<file path="src/rtl/pipe_hazard_ctrl_if.sv">
// Signal bundle between the pipeline datapath and the central hazard controller.
// The pipeline side uses the master modport, the controller uses the slave modport.
interface pipe_hazard_ctrl_if #(
    parameter int CNT_W = 16
);
    logic [4:0]       id_rs1addr;
    logic [4:0]       id_rs2addr;
    logic [4:0]       id_ex_rs1addr;
    logic [4:0]       id_ex_rs2addr;
    logic [4:0]       id_ex_rdaddr;
    logic             id_ex_memread;
    logic             id_ex_regwrite;
    logic [4:0]       ex_mem_rdaddr;
    logic             ex_mem_regwrite;
    logic [4:0]       mem_wb_rdaddr;
    logic             mem_wb_regwrite;
    logic             ex_branch_taken;
    logic             dmem_req;
    logic             dmem_ready;
    logic             pc_stall;
    logic             if_id_stall;
    logic             id_ex_stall;
    logic             ex_mem_stall;
    logic             if_id_flush;
    logic             id_ex_flush;
    logic [1:0]       fwd_a;
    logic [1:0]       fwd_b;
    logic [1:0]       state;
    logic [CNT_W-1:0] stall_cnt;
    logic [CNT_W-1:0] flush_cnt;

    modport master (
        output id_rs1addr, id_rs2addr, id_ex_rs1addr, id_ex_rs2addr, id_ex_rdaddr,
               id_ex_memread, id_ex_regwrite, ex_mem_rdaddr, ex_mem_regwrite,
               mem_wb_rdaddr, mem_wb_regwrite, ex_branch_taken, dmem_req, dmem_ready,
        input  pc_stall, if_id_stall, id_ex_stall, ex_mem_stall, if_id_flush, id_ex_flush,
               fwd_a, fwd_b, state, stall_cnt, flush_cnt
    );

    modport slave (
        input  id_rs1addr, id_rs2addr, id_ex_rs1addr, id_ex_rs2addr, id_ex_rdaddr,
               id_ex_memread, id_ex_regwrite, ex_mem_rdaddr, ex_mem_regwrite,
               mem_wb_rdaddr, mem_wb_regwrite, ex_branch_taken, dmem_req, dmem_ready,
        output pc_stall, if_id_stall, id_ex_stall, ex_mem_stall, if_id_flush, id_ex_flush,
               fwd_a, fwd_b, state, stall_cnt, flush_cnt
    );
endinterface

</file>
<file path="src/rtl/pipe_hazard_ctrl.sv">
// Central hazard controller: stall/flush sequencing for load-use, branch and dmem wait, plus EX forwarding.
// Optional saturating performance counters are built when PIPE_HAZARD_PERF_EN is defined.
module pipe_hazard_ctrl #(
    parameter int BR_PENALTY = 2,
    parameter int CNT_W      = 16
) (
    input logic               clk,
    input logic               rst,
    pipe_hazard_ctrl_if.slave hz
);

    typedef enum logic [1:0] {
        ST_RUN      = 2'd0,
        ST_LD_STALL = 2'd1,
        ST_MEM_WAIT = 2'd2,
        ST_FLUSH    = 2'd3
    } state_t;

    localparam logic [3:0] BR_RELOAD = 4'(BR_PENALTY - 1);

    state_t     state_r;
    state_t     next_state_s;
    logic [3:0] fcnt_r;
    logic [3:0] next_fcnt_s;
    logic       memwait_s;
    logic       loaduse_s;
    logic       stall_all_s;
    logic       br_flush_s;
    logic       lu_bubble_s;
    logic       pc_stall_s;
    logic       if_id_flush_s;

    // Select the newest producer of src; x0 is hardwired and never forwarded.
    function automatic logic [1:0] fwd_sel(
        input logic [4:0] src,
        input logic [4:0] mem_rd,
        input logic       mem_we,
        input logic [4:0] wb_rd,
        input logic       wb_we
    );
        if (mem_we && (mem_rd != 5'd0) && (mem_rd == src)) begin
            return 2'b10;
        end else if (wb_we && (wb_rd != 5'd0) && (wb_rd == src)) begin
            return 2'b01;
        end else begin
            return 2'b00;
        end
    endfunction

    assign memwait_s = hz.dmem_req & ~hz.dmem_ready;
    assign loaduse_s = hz.id_ex_memread & hz.id_ex_regwrite & (hz.id_ex_rdaddr != 5'd0) &
                       ((hz.id_ex_rdaddr == hz.id_rs1addr) | (hz.id_ex_rdaddr == hz.id_rs2addr));

    // State and flush-count register.
    always_ff @(posedge clk) begin
        if (!rst) begin
            state_r <= ST_RUN;
            fcnt_r  <= 4'd0;
        end else begin
            state_r <= next_state_s;
            fcnt_r  <= next_fcnt_s;
        end
    end

    // Next-state and flush-count logic.
    always_comb begin
        next_state_s = ST_RUN;
        next_fcnt_s  = 4'd0;
        case (state_r)
            ST_FLUSH: begin
                if (memwait_s) begin
                    next_state_s = ST_FLUSH;
                    next_fcnt_s  = fcnt_r;
                end else begin
                    // A new taken branch restarts the penalty instead of adding to it.
                    if (hz.ex_branch_taken) begin
                        next_fcnt_s = BR_RELOAD;
                    end else begin
                        next_fcnt_s = fcnt_r - 4'd1;
                    end
                    if (next_fcnt_s != 4'd0) begin
                        next_state_s = ST_FLUSH;
                    end else begin
                        next_state_s = ST_RUN;
                    end
                end
            end
            ST_RUN, ST_LD_STALL, ST_MEM_WAIT: begin
                if (memwait_s) begin
                    next_state_s = ST_MEM_WAIT;
                end else if (hz.ex_branch_taken) begin
                    if (BR_RELOAD != 4'd0) begin
                        next_state_s = ST_FLUSH;
                        next_fcnt_s  = BR_RELOAD;
                    end else begin
                        next_state_s = ST_RUN;
                    end
                end else if (loaduse_s && (state_r != ST_LD_STALL)) begin
                    next_state_s = ST_LD_STALL;
                end else begin
                    next_state_s = ST_RUN;
                end
            end
            default: begin
                next_state_s = ST_RUN;
                next_fcnt_s  = 4'd0;
            end
        endcase
    end

    // Hazard action decode: freeze everything, branch flush, or a single load-use bubble.
    always_comb begin
        stall_all_s = 1'b0;
        br_flush_s  = 1'b0;
        lu_bubble_s = 1'b0;
        case (state_r)
            ST_FLUSH: begin
                if (memwait_s) begin
                    stall_all_s = 1'b1;
                end else begin
                    br_flush_s = 1'b1;
                end
            end
            ST_RUN, ST_LD_STALL, ST_MEM_WAIT: begin
                if (memwait_s) begin
                    stall_all_s = 1'b1;
                end else if (hz.ex_branch_taken) begin
                    br_flush_s = 1'b1;
                end else if (loaduse_s && (state_r != ST_LD_STALL)) begin
                    lu_bubble_s = 1'b1;
                end else begin
                    stall_all_s = 1'b0;
                end
            end
            default: begin
                stall_all_s = 1'b0;
            end
        endcase
    end

    assign pc_stall_s      = rst & (stall_all_s | lu_bubble_s);
    assign if_id_flush_s   = rst & br_flush_s;
    assign hz.pc_stall     = pc_stall_s;
    assign hz.if_id_stall  = rst & (stall_all_s | lu_bubble_s);
    assign hz.id_ex_stall  = rst & stall_all_s;
    assign hz.ex_mem_stall = rst & stall_all_s;
    assign hz.if_id_flush  = if_id_flush_s;
    assign hz.id_ex_flush  = rst & (br_flush_s | lu_bubble_s);
    assign hz.state        = state_r;

    assign hz.fwd_a = rst ? fwd_sel(hz.id_ex_rs1addr, hz.ex_mem_rdaddr, hz.ex_mem_regwrite,
                                    hz.mem_wb_rdaddr, hz.mem_wb_regwrite) : 2'b00;
    assign hz.fwd_b = rst ? fwd_sel(hz.id_ex_rs2addr, hz.ex_mem_rdaddr, hz.ex_mem_regwrite,
                                    hz.mem_wb_rdaddr, hz.mem_wb_regwrite) : 2'b00;

`ifdef PIPE_HAZARD_PERF_EN
    logic [CNT_W-1:0] stall_cnt_r;
    logic [CNT_W-1:0] flush_cnt_r;

    // Saturating stall/flush cycle counters.
    always_ff @(posedge clk) begin
        if (!rst) begin
            stall_cnt_r <= '0;
            flush_cnt_r <= '0;
        end else begin
            if (pc_stall_s && (stall_cnt_r != '1)) begin
                stall_cnt_r <= stall_cnt_r + CNT_W'(1);
            end
            if (if_id_flush_s && (flush_cnt_r != '1)) begin
                flush_cnt_r <= flush_cnt_r + CNT_W'(1);
            end
        end
    end

    assign hz.stall_cnt = stall_cnt_r;
    assign hz.flush_cnt = flush_cnt_r;
`else
    assign hz.stall_cnt = '0;
    assign hz.flush_cnt = '0;
`endif

endmodule

</file>
<file path="src/flat_wrapper.sv">
// flat-port wrapper written by rule: the top's interface ports become plain ports
module pipe_hazard_ctrl_flat 
#(
    parameter int BR_PENALTY = 2,
    parameter int CNT_W      = 16
)
  (clk, rst, hz_id_rs1addr, hz_id_rs2addr, hz_id_ex_rs1addr, hz_id_ex_rs2addr, hz_id_ex_rdaddr, hz_id_ex_memread, hz_id_ex_regwrite, hz_ex_mem_rdaddr, hz_ex_mem_regwrite, hz_mem_wb_rdaddr, hz_mem_wb_regwrite, hz_ex_branch_taken, hz_dmem_req, hz_dmem_ready, hz_pc_stall, hz_if_id_stall, hz_id_ex_stall, hz_ex_mem_stall, hz_if_id_flush, hz_id_ex_flush, hz_fwd_a, hz_fwd_b, hz_state, hz_stall_cnt, hz_flush_cnt);
  pipe_hazard_ctrl_if #(.CNT_W(CNT_W)) hz_i ();
  input logic clk;
  input logic rst;
  input wire logic [$bits(hz_i.id_rs1addr)-1:0] hz_id_rs1addr;
  input wire logic [$bits(hz_i.id_rs2addr)-1:0] hz_id_rs2addr;
  input wire logic [$bits(hz_i.id_ex_rs1addr)-1:0] hz_id_ex_rs1addr;
  input wire logic [$bits(hz_i.id_ex_rs2addr)-1:0] hz_id_ex_rs2addr;
  input wire logic [$bits(hz_i.id_ex_rdaddr)-1:0] hz_id_ex_rdaddr;
  input wire logic [$bits(hz_i.id_ex_memread)-1:0] hz_id_ex_memread;
  input wire logic [$bits(hz_i.id_ex_regwrite)-1:0] hz_id_ex_regwrite;
  input wire logic [$bits(hz_i.ex_mem_rdaddr)-1:0] hz_ex_mem_rdaddr;
  input wire logic [$bits(hz_i.ex_mem_regwrite)-1:0] hz_ex_mem_regwrite;
  input wire logic [$bits(hz_i.mem_wb_rdaddr)-1:0] hz_mem_wb_rdaddr;
  input wire logic [$bits(hz_i.mem_wb_regwrite)-1:0] hz_mem_wb_regwrite;
  input wire logic [$bits(hz_i.ex_branch_taken)-1:0] hz_ex_branch_taken;
  input wire logic [$bits(hz_i.dmem_req)-1:0] hz_dmem_req;
  input wire logic [$bits(hz_i.dmem_ready)-1:0] hz_dmem_ready;
  output wire logic [$bits(hz_i.pc_stall)-1:0] hz_pc_stall;
  output wire logic [$bits(hz_i.if_id_stall)-1:0] hz_if_id_stall;
  output wire logic [$bits(hz_i.id_ex_stall)-1:0] hz_id_ex_stall;
  output wire logic [$bits(hz_i.ex_mem_stall)-1:0] hz_ex_mem_stall;
  output wire logic [$bits(hz_i.if_id_flush)-1:0] hz_if_id_flush;
  output wire logic [$bits(hz_i.id_ex_flush)-1:0] hz_id_ex_flush;
  output wire logic [$bits(hz_i.fwd_a)-1:0] hz_fwd_a;
  output wire logic [$bits(hz_i.fwd_b)-1:0] hz_fwd_b;
  output wire logic [$bits(hz_i.state)-1:0] hz_state;
  output wire logic [$bits(hz_i.stall_cnt)-1:0] hz_stall_cnt;
  output wire logic [$bits(hz_i.flush_cnt)-1:0] hz_flush_cnt;
  assign hz_i.id_rs1addr = hz_id_rs1addr;
  assign hz_i.id_rs2addr = hz_id_rs2addr;
  assign hz_i.id_ex_rs1addr = hz_id_ex_rs1addr;
  assign hz_i.id_ex_rs2addr = hz_id_ex_rs2addr;
  assign hz_i.id_ex_rdaddr = hz_id_ex_rdaddr;
  assign hz_i.id_ex_memread = hz_id_ex_memread;
  assign hz_i.id_ex_regwrite = hz_id_ex_regwrite;
  assign hz_i.ex_mem_rdaddr = hz_ex_mem_rdaddr;
  assign hz_i.ex_mem_regwrite = hz_ex_mem_regwrite;
  assign hz_i.mem_wb_rdaddr = hz_mem_wb_rdaddr;
  assign hz_i.mem_wb_regwrite = hz_mem_wb_regwrite;
  assign hz_i.ex_branch_taken = hz_ex_branch_taken;
  assign hz_i.dmem_req = hz_dmem_req;
  assign hz_i.dmem_ready = hz_dmem_ready;
  assign hz_pc_stall = hz_i.pc_stall;
  assign hz_if_id_stall = hz_i.if_id_stall;
  assign hz_id_ex_stall = hz_i.id_ex_stall;
  assign hz_ex_mem_stall = hz_i.ex_mem_stall;
  assign hz_if_id_flush = hz_i.if_id_flush;
  assign hz_id_ex_flush = hz_i.id_ex_flush;
  assign hz_fwd_a = hz_i.fwd_a;
  assign hz_fwd_b = hz_i.fwd_b;
  assign hz_state = hz_i.state;
  assign hz_stall_cnt = hz_i.stall_cnt;
  assign hz_flush_cnt = hz_i.flush_cnt;
  pipe_hazard_ctrl #(.BR_PENALTY(BR_PENALTY), .CNT_W(CNT_W)) u_core (.clk(clk), .rst(rst), .hz(hz_i));
endmodule
</file>
<file path="config.mk">
export PLATFORM = asap7
export DESIGN_NAME = pipe_hazard_ctrl_flat
export DESIGN_NICKNAME = d
export VERILOG_FILES = /design/src/rtl/pipe_hazard_ctrl_if.sv /design/src/rtl/pipe_hazard_ctrl.sv /design/src/flat_wrapper.sv
export SDC_FILE = /design/constraint.sdc
export NUM_CORES = 1
export LEC_CHECK = 0
export BUFFER_PORTS_ARGS = -buffer_cell BUFx2_ASAP7_75t_R
export CAP_MARGIN = 5
export CORE_MARGIN = 1.2
export CORE_UTILIZATION = 42
export CORNER = TC
export DETAILED_ROUTE_END_ITERATION = 8
export GPL_ROUTABILITY_DRIVEN = 0
export PLACE_DENSITY_LB_ADDON = 0.05
export SLEW_MARGIN = 30
export SYNTH_ARGS = -nofsm -noshare
export SYNTH_HDL_FRONTEND = slang
export SYNTH_SLANG_ARGS = --single-unit
</file>
<file path="constraint.sdc">
# times in ps, capacitances in fF
create_clock -name clk -period 290 [get_ports clk]
set_clock_uncertainty 15 [all_clocks]
set_input_delay 58 -clock clk [delete_from_list [all_inputs] [get_ports clk]]
set_output_delay 58 -clock clk [all_outputs]
set_load 2 [all_outputs]
</file>
* Yosys cells after proc, flatten, opt, wreduce, memory -nomap -nowiden
Cells that the tools add are included.
** Word-level totals
- Register bits after elaboration :: 6
- Bits in latches :: 0
- Bits in writable memories :: 0
- Memory bits (read-only) :: 0
- Output and inout bits :: 44
- Word-level logic and storage cells :: 69
- Memories kept :: 0
** Cells by class
- Add/sub/neg operators :: 1
- Multiply operators :: 0
- Divide/modulo/power cells :: 0
- Magnitude comparators :: 0
- Equality and inequality tests :: 11
- Shifts and indexed selects :: 0
- Mux-type cells :: 29
- Bitwise operators :: 12
- Reduce and logical (&&, ||, !) cells :: 14
** Operators by type and width (count)
- 5-bit equality test :: 6
- 4-bit two-way mux :: 5
- 2-bit two-way mux :: 8
- 5-bit nonzero test :: 3
- 1-bit two-way mux :: 13
- 1-bit AND :: 8
- 4-bit case mux with 2 select lines :: 1
- 1-bit logical AND :: 7
- 2-bit equality test, second input constant :: 2
- 2-bit case mux with 2 select lines :: 1
- 4-bit nonzero test :: 1
- 4-bit OR reduction :: 1
- 4-bit by 1-bit subtractor with 4-bit output, second input constant :: 1
- 1-bit OR :: 3
- 3-bit OR reduction :: 1
- 2-bit by 1-bit equality test with 1-bit output, second input constant :: 1
- 2-bit logical NOT :: 1
- 2-bit by 1-bit != test with 1-bit output, second input constant :: 1
- 2-bit != test, second input constant :: 1
- 1-bit case mux with 2 select lines :: 1
- 1-bit NOT :: 1

* Longest topological paths before layout
Gate-level depths: netlist of the first run.
- Word-level depth :: 10
- Gate-level depth with buffers :: 6
- Depth with buffers taken out :: 5

* Least setup slack after synthesis of the first run
Ideal clock, no wire load.
- Path type :: input-to-output
- From :: input hz_id_rs1addr[0]
- To :: output hz_pc_stall
- Arrival time :: 225.6 ps
- Path slack :: -8.6 ps
- Stages on the path :: 6
- Buffers on the path :: 1
- Cells stage by stage :: XOR2x2 > OR5x1 > NAND2x1 > AND4x1 > OR2x2 > BUFx2
** On the way
- Word-level cells in the longest chain between the ends :: 10
** Ends and longest elaborated chain
- from (decl) :: RTL line flat_wrapper.sv:11 : input wire logic [$bits(hz_i.id_rs1addr)-1:0] hz_id_rs1addr;
- 5-bit equality test :: RTL line pipe_hazard_ctrl.sv:52 : ((hz.id_ex_rdaddr == hz.id_rs1addr) | (hz.id_ex_rdaddr == hz.id_rs2addr));
- 1-bit OR :: RTL line pipe_hazard_ctrl.sv:52
- 1-bit AND :: RTL line pipe_hazard_ctrl.sv:51 : assign loaduse_s = hz.id_ex_memread & hz.id_ex_regwrite & (hz.id_ex_rdaddr != 5'd0) &
- 1-bit logical AND :: RTL line pipe_hazard_ctrl.sv:129 : end else if (loaduse_s && (state_r != ST_LD_STALL)) begin
- 1-bit two-way mux :: RTL line pipe_hazard_ctrl.sv:129
- 1-bit two-way mux :: RTL line pipe_hazard_ctrl.sv:127 : end else if (hz.ex_branch_taken) begin
- 1-bit two-way mux :: RTL line pipe_hazard_ctrl.sv:125 : if (memwait_s) begin
- 1-bit two-way mux :: RTL line pipe_hazard_ctrl.sv:116 : case (state_r)
- 1-bit OR
- 1-bit AND
- to (decl) :: RTL line flat_wrapper.sv:25 : output wire logic [$bits(hz_i.pc_stall)-1:0] hz_pc_stall;
Every way passes these cells.

* Final worst setup path of the first run
- From :: input hz_id_ex_rdaddr[0]
- To :: output hz_pc_stall
** On the way
- Word-level cells in the longest chain between the ends :: 10
** Ends and longest elaborated chain
- from (decl) :: RTL line flat_wrapper.sv:15 : input wire logic [$bits(hz_i.id_ex_rdaddr)-1:0] hz_id_ex_rdaddr;
- 5-bit equality test / 5-bit nonzero test (equally long branches) :: RTL line pipe_hazard_ctrl.sv:52, pipe_hazard_ctrl.sv:51
- 1-bit OR / 1-bit AND (equally long branches) :: RTL line pipe_hazard_ctrl.sv:52, pipe_hazard_ctrl.sv:51
- 1-bit AND (*) :: RTL line pipe_hazard_ctrl.sv:51
- 1-bit logical AND (*) :: RTL line pipe_hazard_ctrl.sv:129
- 1-bit two-way mux (*) :: RTL line pipe_hazard_ctrl.sv:129
- 1-bit two-way mux (*) :: RTL line pipe_hazard_ctrl.sv:127
- 1-bit two-way mux (*) :: RTL line pipe_hazard_ctrl.sv:125
- 1-bit two-way mux (*) :: RTL line pipe_hazard_ctrl.sv:116
- 1-bit OR (*) :: RTL line pipe_hazard_ctrl.sv:141 : assign pc_stall_s = rst & (stall_all_s | lu_bubble_s);
- 1-bit AND (*) :: RTL line pipe_hazard_ctrl.sv:141
Mark *: on every way between the ends. The rest lies on a longest branch, timed or not.

==> summary.md, run 1 <==
| Metric | Value |
|---|---|
| Status | `finished with violations` |
| Failing checks | `setup timing` |
| Router iterations before antenna repair | `1` |
| Io pins | `slightly below 90` |
| CTS H-tree depth | `1` |
| First-pass GRT wire length | `556 um` |
| DR vias | `between 1000 and 1500` |
| Synth top area share | `0.233` |
| Filler Cell Count | `~190` |
| Antenna viol nets, final | `0` |
| Critical path class | `in2out` |
| Hold Fails Final Rpt | `0` |
| Largest net degree at the start of global routing | `8` |
| CP Data Required Time | `217 ps` |
| Die Span Y | `just over 8 um` |
| VDD IR-drop max | `roughly 2.8 mV` |
| Worst-margin pin slew | `45.1 ps` |
| Layout cell share with drive strength beyond 1 | `0.565` |
| Synth unique cells | `21` |
| Final worst-path cycle share | `1.07` |
| Final WL | `between 300 and 400 um` |
| Clock group share of total power | `0.180` |
| Vias in the first global route | `approximately 1300` |
| HPWL Detailed | `about 340 um` |
| Gate count of the mapped netlist | `about 130` |
| Clock latency on the worst-skew pair | `between 30 and 40 ps` |
| GRT Overall Usage | `0.0643` |
| Overflow after GRT | `0` |
| Fin crit period | `~310 ps` |
| Hold WC Path Type | `in2reg` |
| ANT cells | `0` |
| Final worst slack | `-21.6 ps` |
| Register area share after synthesis | `0.121` |
| Register bit count reported by yosys | `6` |
| Number of port buffers | `55` |
| CTS Buffer Depth | `2` |
| Synth Cell Area | `14.5 sq um` |
| Root buffer cell | `BUFx2` |
| Flop pwr share | `0.257` |
| Placed Cells incl. Taps | `225` |
| Synth warn | `1` |
| Die ar. | `approximately 68 sq um` |
| DRC viols | `0` |
| Sw Ratio | `0.321` |
| Logic pwr share | `0.563` |
| Avg Cell Area, Syn | `between 0.1 and 0.15 sq um` |
| Detailed-route wire length per cell | `1.58 um` |
| PwrDens | `~5300 nW/um^2` |
| Leakage power | `between 0.015 and 0.02 uW` |
| Final net count | `232` |
| Final core occ | `0.600` |
| Crit path DAT | `about 240 ps` |
| Final instance area | `19.7 sq um` |
| Slew headroom | `0.859` |
| Layout overhead on the synthesized area | `35.7%` |
| Vias per cell | `5.46` |
| Core Area | `around 33 sq um` |
| Cell taking the most area after synthesis | `XNOR2x2` |
| Reg clk slew, reported paths | `between 10 and 15 ps` |
| CP endpoint kind | `output pin` |
| Slew Limit Fails | `0` |
| Crit-path max FO | `3` |
| Switching pwr | `around 34 uW` |
| Violation count after the first detailed-route iteration | `0` |
| Total CTS buffers | `3` |
| Setup violations, final | `3` |
| Clock sink total | `6` |
| Fmax | `about 3200 MHz` |
| Synth area leaders | `XNOR2x2, BUFx2, DFFHQNx1` |
| RSZ-0062 raised after global routing | `true` |
| Startpoint Class | `input pin` |
| Int Power | `about 71 uW` |
| TNS Setup | `-62.9 ps` |
| Max-cap violations | `0` |
| Final instance count without filler cells | `approximately 230` |
| Area after DPL | `roughly 19 sq um` |
| Post-CTS setup buffers | `0` |
| CTS tree | `built` |
| Chip width | `8.27 um` |
| Initial core utilization | `0.442` |
| Core Rows | `21` |
[worst max-delay path, stage by stage]
cell     delay [ps]
BUFx12f          13
XOR2x2           25
OR5x1            49
NAND2x1          15
AND4x1           34
OR2x2            24
BUFx3            19
[sequential cells by signal, summed over array words and instances (netlist names)]
name	count
u_core.fcnt_r	4
u_core.hz.state	2
[cell type report]
class,count,area (sq um),area share
clock buffer,3,0.219,0.0111
multi-input combinational,81,9.84,0.501
inverter,5,0.219,0.0111
tie,32,1.40,0.0712
timing repair buffer,59,5.00,0.254
sequential,6,1.75,0.0890
tap,42,1.22,0.0623
[layer usage]
| layer | track usage | wire (um) |
|---|---|---|
| M2 | 0.0952 | 98 |
| M3 | 0.125 | 160 |
| M4 | 0.0494 | 56 |
| M5 | 0.0506 | 46 |
| M6 | 0 | 0 |
| M7 | 0 | 0 |
[synthesized netlist by cell type, drive strengths merged]
| cell | instances |
|---|---|
| AND2 | 3 |
| AND3 | 9 |
| AND4 | 5 |
| AND5 | 3 |
| AO21 | 5 |
| AOI21 | 2 |
| BUF | 36 |
| DFFHQN | 6 |
| INV | 5 |
| NAND2 | 5 |
| NOR2 | 4 |
| OA21 | 3 |
| OA211 | 3 |
| OR2 | 2 |
| OR3 | 1 |
| OR4 | 1 |
| OR5 | 4 |
| TIELO | 1 |
| XNOR2 | 21 |
| XOR2 | 10 |
[worst paths after layout]
| kind | start | endpoint | slack [ps] | cells after the start |
|---|---|---|---|---|
| worst max register to register | u_core.fcnt_r[0] | u_core.hz.state[0] | 92 | 5 |
| worst min-delay path | rst | u_core.fcnt_r[0] | 40 | 2 |
| worst max-delay path | hz_id_ex_rdaddr[0] | hz_pc_stall | -22 | 7 |
| worst min register to register | u_core.hz.state[1] | u_core.hz.state[1] | 57 | 2 |
[cell usage in the layout (no fill, tap or decap), drive strengths merged]
| cell type | instances |
|---|---|
| XOR2 | 10 |
| XNOR2 | 21 |
| AND5 | 3 |
| OR2 | 2 |
| OR3 | 1 |
| NAND2 | 5 |
| AND4 | 5 |
| BUF | 62 |
| AOI21 | 2 |
| NOR2 | 4 |
| OA211 | 3 |
| OR4 | 1 |
| OR5 | 4 |
| TIELO | 32 |
| INV | 5 |
| AND3 | 9 |
| AND2 | 3 |
| DFFHQN | 6 |
| OA21 | 3 |
| AO21 | 5 |
[timing repair]
action                                 4_1_cts  5_1_grt
hold buffers                                 0        0
endpoints found under the hold margin        0        0
resized for setup                           22        2
pin swaps                                    9        3
setup endpoints to repair                    3        4
[power by group through the flow]
stage,Combinational [uW],Clock (uW),Sequential (uW)
after global placement,55.3,0,27.4
after floorplan,43.9,0,27.3
after global routing,61.5,20.8,26.8
after detailed placement,55.7,0,27.4
after CTS,58.2,19.2,26.8
final,58.7,18.8,26.8
[per-stage QoR]
stage	power (uW)	worst slack [ps]	hold WS (ps)
2_1_floorplan	71.2	-6.74	54.3
3_3_place_gp	82.6	-28.3	56.1
3_5_place_dp	83.1	-30.4	56.9
4_1_cts	104	-22.6	39.2
5_1_grt	109	-26.7	39.5
6_report	104	-21.6	40.3
[logic make-up (layout without fill, tap and decap cells)]
logic type	after synthesis	in the layout	share of synthesized area
buffers and inverters	41	67	0.196
other	1	32	0.00302
AOI/OAI and AO/OA	13	13	0.0926
and+or+nand+nor	37	37	0.244
DFF	6	6	0.121
xor gates and xnor gates	31	31	0.343
Note: power is estimated with default switching activity, not from simulation.
==> inputs of run 2 (changes only) <==
--- a/config.mk
+++ b/config.mk
@@ -8,7 +8,7 @@
 export BUFFER_PORTS_ARGS = -buffer_cell BUFx2_ASAP7_75t_R
 export CAP_MARGIN = 5
 export CORE_MARGIN = 1.2
-export CORE_UTILIZATION = 42
+export CORE_UTILIZATION = 38
 export CORNER = TC
 export DETAILED_ROUTE_END_ITERATION = 8
 export GPL_ROUTABILITY_DRIVEN = 0
==> constraint.sdc (replaced) <==
# times in ps, capacitances in fF
create_clock -name clk -period 265 [get_ports clk]
set_clock_uncertainty 15 [all_clocks]
set_input_delay 53 -clock clk [delete_from_list [all_inputs] [get_ports clk]]
set_output_delay 53 -clock clk [all_outputs]
set_load 2 [all_outputs]
==> run 2 against run 1 <==
Net effect: sequential share of layout area shrank 1.2 points; cell count rose by 5.3%; sequential cell count is the same; non-clock buffer count rose by 10; the flow still finishes with violations (setup timing); cell area is 16% higher.
==> summary.md, run 2 (synthesis gave the netlist of run 1 again) <==
| Metric | Value |
|---|---|
| VDD IR-drop max | `1.21 mV (-57%)` |
| Failing checks | `setup timing` |
| Final instance count without filler cells | `240 (+5.3%)` |
| Largest net degree at the start of global routing | `11 (+3)` |
| Worst r2r path cells | `5 (unchanged)` |
| HPWL Detailed | `341 um (+1.6%)` |
| Sequential cell area | `1.75 sq um (unchanged)` |
| Initial core utilization | `0.399 (-0.0425)` |
| Hold WC Path Type | `in2reg` |
| FF-to-FF setup slack | `54 ps (-38 ps)` |
| Largest register FFs | `4 (unchanged)` |
| Chip width | `8.57 um (+3.6%)` |
| Hold path start | `rst` |
| Most flops, register | `u_core.fcnt_r` |
| Multi-input logic area | `10.2 sq um (+3.6%)` |
| RSZ-0062 raised after global routing | `true` |
| CTS tree | `built` |
| Crit-path max FO | `3 (unchanged)` |
| CTS Buffer Depth | `2 (unchanged)` |
| Violation count after the first detailed-route iteration | `7 (+7)` |
| Switching pwr | `38.6 uW (+15%)` |
| Fmax | `between 3000 and 4000 MHz` |
| Area after DPL | `19.6 sq um (+4.0%)` |
| Slew headroom | `0.858 (-0.000979)` |
| PwrDens | `5540 nW/um^2 (+4.5%)` |
| Int Power | `87.5 uW (+24%)` |
| Crit path DAT | `235 ps (-4 ps)` |
| PnR Total Power | `126 uW (+21%)` |
| DRC viols | `0 (unchanged)` |
| Detailed-route wire length per cell | `1.63 um (+2.6%)` |
| Vias per cell | `5.29 (-3.2%)` |
| CP Data Required Time | `197 ps (-20 ps)` |
| Final worst slack | `-37.9 ps (-16.3 ps)` |
| DR vias | `1269 (+1.8%)` |
| Number of port buffers | `55 (unchanged)` |
| Fin crit period | `just over 300 ps` |
| Overflow after GRT | `0 (unchanged)` |
| Vias in the first global route | `1382 (+4.4%)` |
| Layout overhead on the synthesized area | `57.2%` |
| Core Area | `36.2 sq um (+11%)` |
| Die ar. | `73.5 sq um (+7.4%)` |
| Core Rows | `22 (+4.8%)` |
| Status | `finished with violations` |
| Setup violations, final | `4 (+1)` |
| Clock latency on the worst-skew pair | `36 ps (about the same)` |
| Logic pwr share | `0.604 (+0.041)` |
| Router iterations before antenna repair | `2 (+1)` |
| ANT cells | `0 (unchanged)` |
| Flop pwr share | `0.232 (-0.025)` |
| Critical path class | `in2out` |
| Final WL | `390 um (+8.0%)` |
| Layout cell share with drive strength beyond 1 | `0.597 (+0.0324)` |
| Startpoint Class | `input pin` |
| RR Endpoint | `u_core.hz.state[0]` |
| Hold Crit Endpoint | `u_core.fcnt_r[2]` |
| CP endpoint kind | `output pin` |
| CTS H-tree depth | `1 (unchanged)` |
| Placed Cells incl. Taps | `235 (+4.4%)` |
| Total CTS buffers | `3 (unchanged)` |
| Most common cell after layout, fill and taps aside | `TIELOx1` |
| Filler Cell Count | `211 (+9.3%)` |
| Worst reg2reg path startpoint | `u_core.hz.state[0]` |
| Die Span Y | `8.57 um (+3.6%)` |
| Io pins | `88 (unchanged)` |
| Final net count | `242 (+4.3%)` |
| Worst-margin pin slew | `45.4 ps (+0.313 ps)` |
| Hold Fails Final Rpt | `0 (unchanged)` |
| Reg clk slew, reported paths | `12 ps (about the same)` |
| Max-cap violations | `0 (unchanged)` |
| Slew Limit Fails | `0 (unchanged)` |
| Most frequent cells in the layout | `TIELOx1, BUFx2, BUFx3` |
| Hold_ws | `50.4 ps (+10.1 ps)` |
| First-pass GRT wire length | `613 um (+10%)` |
| Sw Ratio | `0.306 (-0.0153)` |
| GRT Overall Usage | `0.0642 (-0.000103)` |
| Antenna viol nets, final | `0 (unchanged)` |
| Root buffer cell | `BUFx2` |
| Hold Path Depth | `3 (+1)` |
| Clock sink total | `6 (unchanged)` |
| Clock group share of total power | `0.164 (-0.016)` |
| Final instance area | `22.8 sq um (+16%)` |
| Final worst-path cycle share | `1.14` |
| Leakage power | `0.0203 uW (+31%)` |
| Dpl ws | `-45.1 ps (-14.8 ps)` |
## run 2: power groups by stage
| stage | Sequential, uW | Combinational, uW | Clock, uW |
|---|---|---|---|
| after global routing | 29.4 | 79.6 | 22.3 |
| after CTS | 29.3 | 70.2 | 20.9 |
| after detailed placement | 30.0 | 63.6 | 0 |
| after floorplan | 29.8 | 48.1 | 0 |
| final | 29.3 | 76.2 | 20.6 |
| after global placement | 30.0 | 63.4 | 0 |
## run 2: final cells by class
cell class / instances / area share
Clock buffer: 3 / 0.00961
Inverter: 5 / 0.00961
Multi-Input combinational cell: 81 / 0.448
Sequential cell: 6 / 0.0769
Tap cell: 44 / 0.0564
Tie cell: 32 / 0.0615
Timing Repair Buffer: 69 / 0.338
## run 2: what timing repair did
item | CTS | global route
endpoints found under the setup margin | 7 | 6
resized for setup | 49 | 30
hold buffers | 0 | 0
setup buffers | 1 | 1
pin swaps | 21 | 21
## run 2: how the worst max path moves through the flow
stage / depth (start not counted) / start / endpoint
floorplan: 6 / hz_id_rs1addr[0] / hz_pc_stall
global placement: 7 / hz_id_ex_rdaddr[0] / hz_pc_stall
global route: 7 / hz_id_ex_rdaddr[1] / hz_if_id_stall
finish: 7 / hz_id_ex_rdaddr[1] / hz_if_id_stall
CTS: 7 / hz_id_ex_rdaddr[0] / hz_pc_stall
detailed placement: 7 / hz_id_ex_rdaddr[0] / hz_pc_stall
## run 2: stage by stage
step	setup TNS, ps	util
after floorplan	-24.4	-
after global placement	-148	0.539
after detailed placement	-157	0.539
after CTS	-114	0.588
after global routing	-129	0.628
final	-110	0.628
## run 2: metal layers
metal | global-route usage | vias up | wire length, um
M7 | 0 | - | 0
M6 | 0 | 0 | 0
M5 | 0.0499 | 0 | 43
M4 | 0.0338 | 51 | 47
M3 | 0.119 | 118 | 171
M2 | 0.115 | 594 | 128
M1 | - | 506 | -
## run 2: worst max-delay path, stage by stage
cell and delay (ps):
BUFx12f 13, XOR2x2 25, OR5x1 48, NAND2x1 15, AND4x1 35, OR2x2 27
BUFx6f 18
==> inputs of run 3 (changes only) <==
--- a/config.mk
+++ b/config.mk
@@ -13,6 +13,7 @@
 export DETAILED_ROUTE_END_ITERATION = 8
 export GPL_ROUTABILITY_DRIVEN = 0
 export PLACE_DENSITY_LB_ADDON = 0.05
+export SETUP_SLACK_MARGIN = 30.0
 export SLEW_MARGIN = 30
 export SYNTH_ARGS = -nofsm -noshare
 export SYNTH_HDL_FRONTEND = slang
==> run 3 against run 2 <==
Net effect: the flow still finishes with violations (setup timing); via count shrank 0.79%; sequential share of layout area shrank 0.45 points; global-route usage is essentially flat; critical path depth is the same; register-to-register slack gained 14 ps; cell count shrank 0.42%; largest cell class unchanged; sequential power is essentially flat.
==> summary.md, run 3 (synthesis gave the netlist of run 1 again) <==
| Metric | Value |
|---|---|
| Vias in the first global route | `1386 (+0.29%)` |
| Vias per cell | `5.27 (-0.37%)` |
| Layout overhead on the synthesized area | `66.9%` |
| Hold Path Depth | `3 (unchanged)` |
| Die Span Y | `8.57 um (unchanged)` |
| Final instance area | `24.2 sq um (+6.1%)` |
| Fin crit period | `303 ps (-0.103 ps)` |
| Startpoint Class | `input pin` |
| Largest register FFs | `4 (unchanged)` |
| PwrDens | `5520 nW/um^2 (-0.50%)` |
| VDD IR-drop max | `1.57 mV (+30%)` |
| Most frequent cells in the layout | `TIELOx1, BUFx3, XNOR2x2` |
| CTS H-tree depth | `1 (unchanged)` |
| PnR Total Power | `133 uW (+5.6%)` |
| Failing checks | `setup timing` |
| Detailed-route wire length per cell | `1.64 um (+0.68%)` |
| Core Rows | `22 (unchanged)` |
| Initial core utilization | `0.399 (unchanged)` |
| CP endpoint kind | `output pin` |
| Final worst-path cycle share | `1.14 (about the same)` |
| Hold buffer count at cts | `0 (unchanged)` |
| Number of port buffers | `55 (unchanged)` |
| Multi-input logic area | `10.2 sq um (+0.57%)` |
| Hold Fails Final Rpt | `0 (unchanged)` |
| Critical path class | `in2out` |
| Final worst slack | `-37.8 ps (+0.103 ps)` |
| Most common cell after layout, fill and taps aside | `TIELOx1` |
| CTS Buffer Depth | `2 (unchanged)` |
| Clock latency on the worst-skew pair | `36 ps (about the same)` |
| M4 usage | `0.0316 (-0.00218)` |
| Total CTS buffers | `3 (unchanged)` |
| Router iterations before antenna repair | `2 (unchanged)` |
| HPWL Detailed | `334 um (-1.9%)` |
| Slew Limit Fails | `0 (unchanged)` |
| Reg clk slew, reported paths | `12 ps (about the same)` |
| Core Area | `36.2 sq um (unchanged)` |
| RSZ-0062 raised after global routing | `true` |
| Dpl ws | `-45.8 ps (-0.693 ps)` |
| Io pins | `88 (unchanged)` |
| DR vias | `1259 (-0.79%)` |
| Leakage power | `0.0229 uW (+13%)` |
| CTS tree | `built` |
| DRC viols | `0 (unchanged)` |
| Grt M2 use | `0.115 (about the same)` |
| Crit path DAT | `235 ps (about the same)` |
| Sequential cell area | `1.75 sq um (unchanged)` |
| Clock sink total | `6 (unchanged)` |
| Final net count | `241 (-0.41%)` |
| Area after DPL | `19.4 sq um (-0.60%)` |
| Max-cap violations | `0 (unchanged)` |
| TNS Setup | `-110 ps (+0.338 ps)` |
| Status | `finished with violations` |
| ANT cells | `0 (unchanged)` |
| Root buffer cell | `BUFx2` |
| Hold WC Path Type | `in2reg` |
| GRT M3 Usage | `0.123 (+0.00418)` |
| GRT Overall Usage | `0.0647 (+0.000483)` |
| Setup violations, final | `3 (-1)` |
| Final WL | `391 um (+0.26%)` |
| Fmax | `3300 MHz (about the same)` |
| Worst-margin pin slew | `44.8 ps (-0.597 ps)` |
| Largest net degree at the start of global routing | `11 (unchanged)` |
| GR peak layer | `M3` |
| Violation count after the first detailed-route iteration | `5 (-2)` |
| CP Data Required Time | `197 ps (about the same)` |
| Overflow after GRT | `0 (unchanged)` |
| Slew headroom | `0.860 (+0.00187)` |
| Die ar. | `73.5 sq um (unchanged)` |
| Worst r2r path cells | `5 (unchanged)` |
| First-pass GRT wire length | `621 um (+1.3%)` |
| Most flops, register | `u_core.fcnt_r` |
| Layout cell share with drive strength beyond 1 | `0.600 (+0.00306)` |
| Crit-path max FO | `3 (unchanged)` |
| Filler Cell Count | `186 (-12%)` |
| Antenna viol nets, final | `0 (unchanged)` |
| Chip width | `8.57 um (unchanged)` |
[run 3: per-layer routing]
metal  up-vias  wire length (um)
M1         504                 -
M2         602               127
M3          99               175
M4          52                42
M5           2                46
M6           0                 0
M7           -                 0
[run 3: path summary, 6_finish.rpt]
| path | startpoint | endpoint | slack, ps |
|---|---|---|---|
| max | hz_id_ex_rdaddr[1] | hz_if_id_stall | -38 |
| min | rst | u_core.fcnt_r[2] | 46 |
| max reg2reg | u_core.fcnt_r[0] | u_core.hz.state[0] | 69 |
| min reg2reg | u_core.hz.state[1] | u_core.hz.state[1] | 61 |
[run 3: area by class of cell]
type                            count  area share
Multi-Input combinational cell     81       0.424
Timing Repair Buffer               68       0.374
Sequential cell                     6      0.0724
Tie cell                           32      0.0579
Tap cell                           44      0.0531
Clock buffer                        3     0.00905
Inverter                            5     0.00905
[run 3: repair_timing]
| item | CTS | global route |
|---|---|---|
| endpoints found under the hold margin | 0 | 0 |
| pin swaps | 30 | 21 |
| endpoints found under the setup margin | 8 | 8 |
| resized for setup | 79 | 29 |
| setup buffers | 3 | 0 |
[run 3: per-stage QoR]
| step | std cells | hold slack (ps) | util |
|---|---|---|---|
| after floorplan | 160 | 54.3 | - |
| after global placement | 233 | 57.1 | 0.536 |
| after detailed placement | 233 | 57.8 | 0.536 |
| after CTS | 239 | 45.4 | 0.633 |
| after global routing | 239 | 46.6 | 0.667 |
| final | 239 | 45.8 | 0.667 |
[run 3: report_power, final]
| group | switching, uW | internal, uW |
|---|---|---|
| clock | 9.37 | 11.5 |
| combinational | 28.7 | 54.5 |
| sequential | 1.09 | 28.1 |
[run 3: critical path: stages]
cell and delay [ps]:
BUFx12f 13, XOR2x2 25, OR5x1 49, NAND2x1 15, AND4x1 35, OR2x2 26, BUFx6f 18
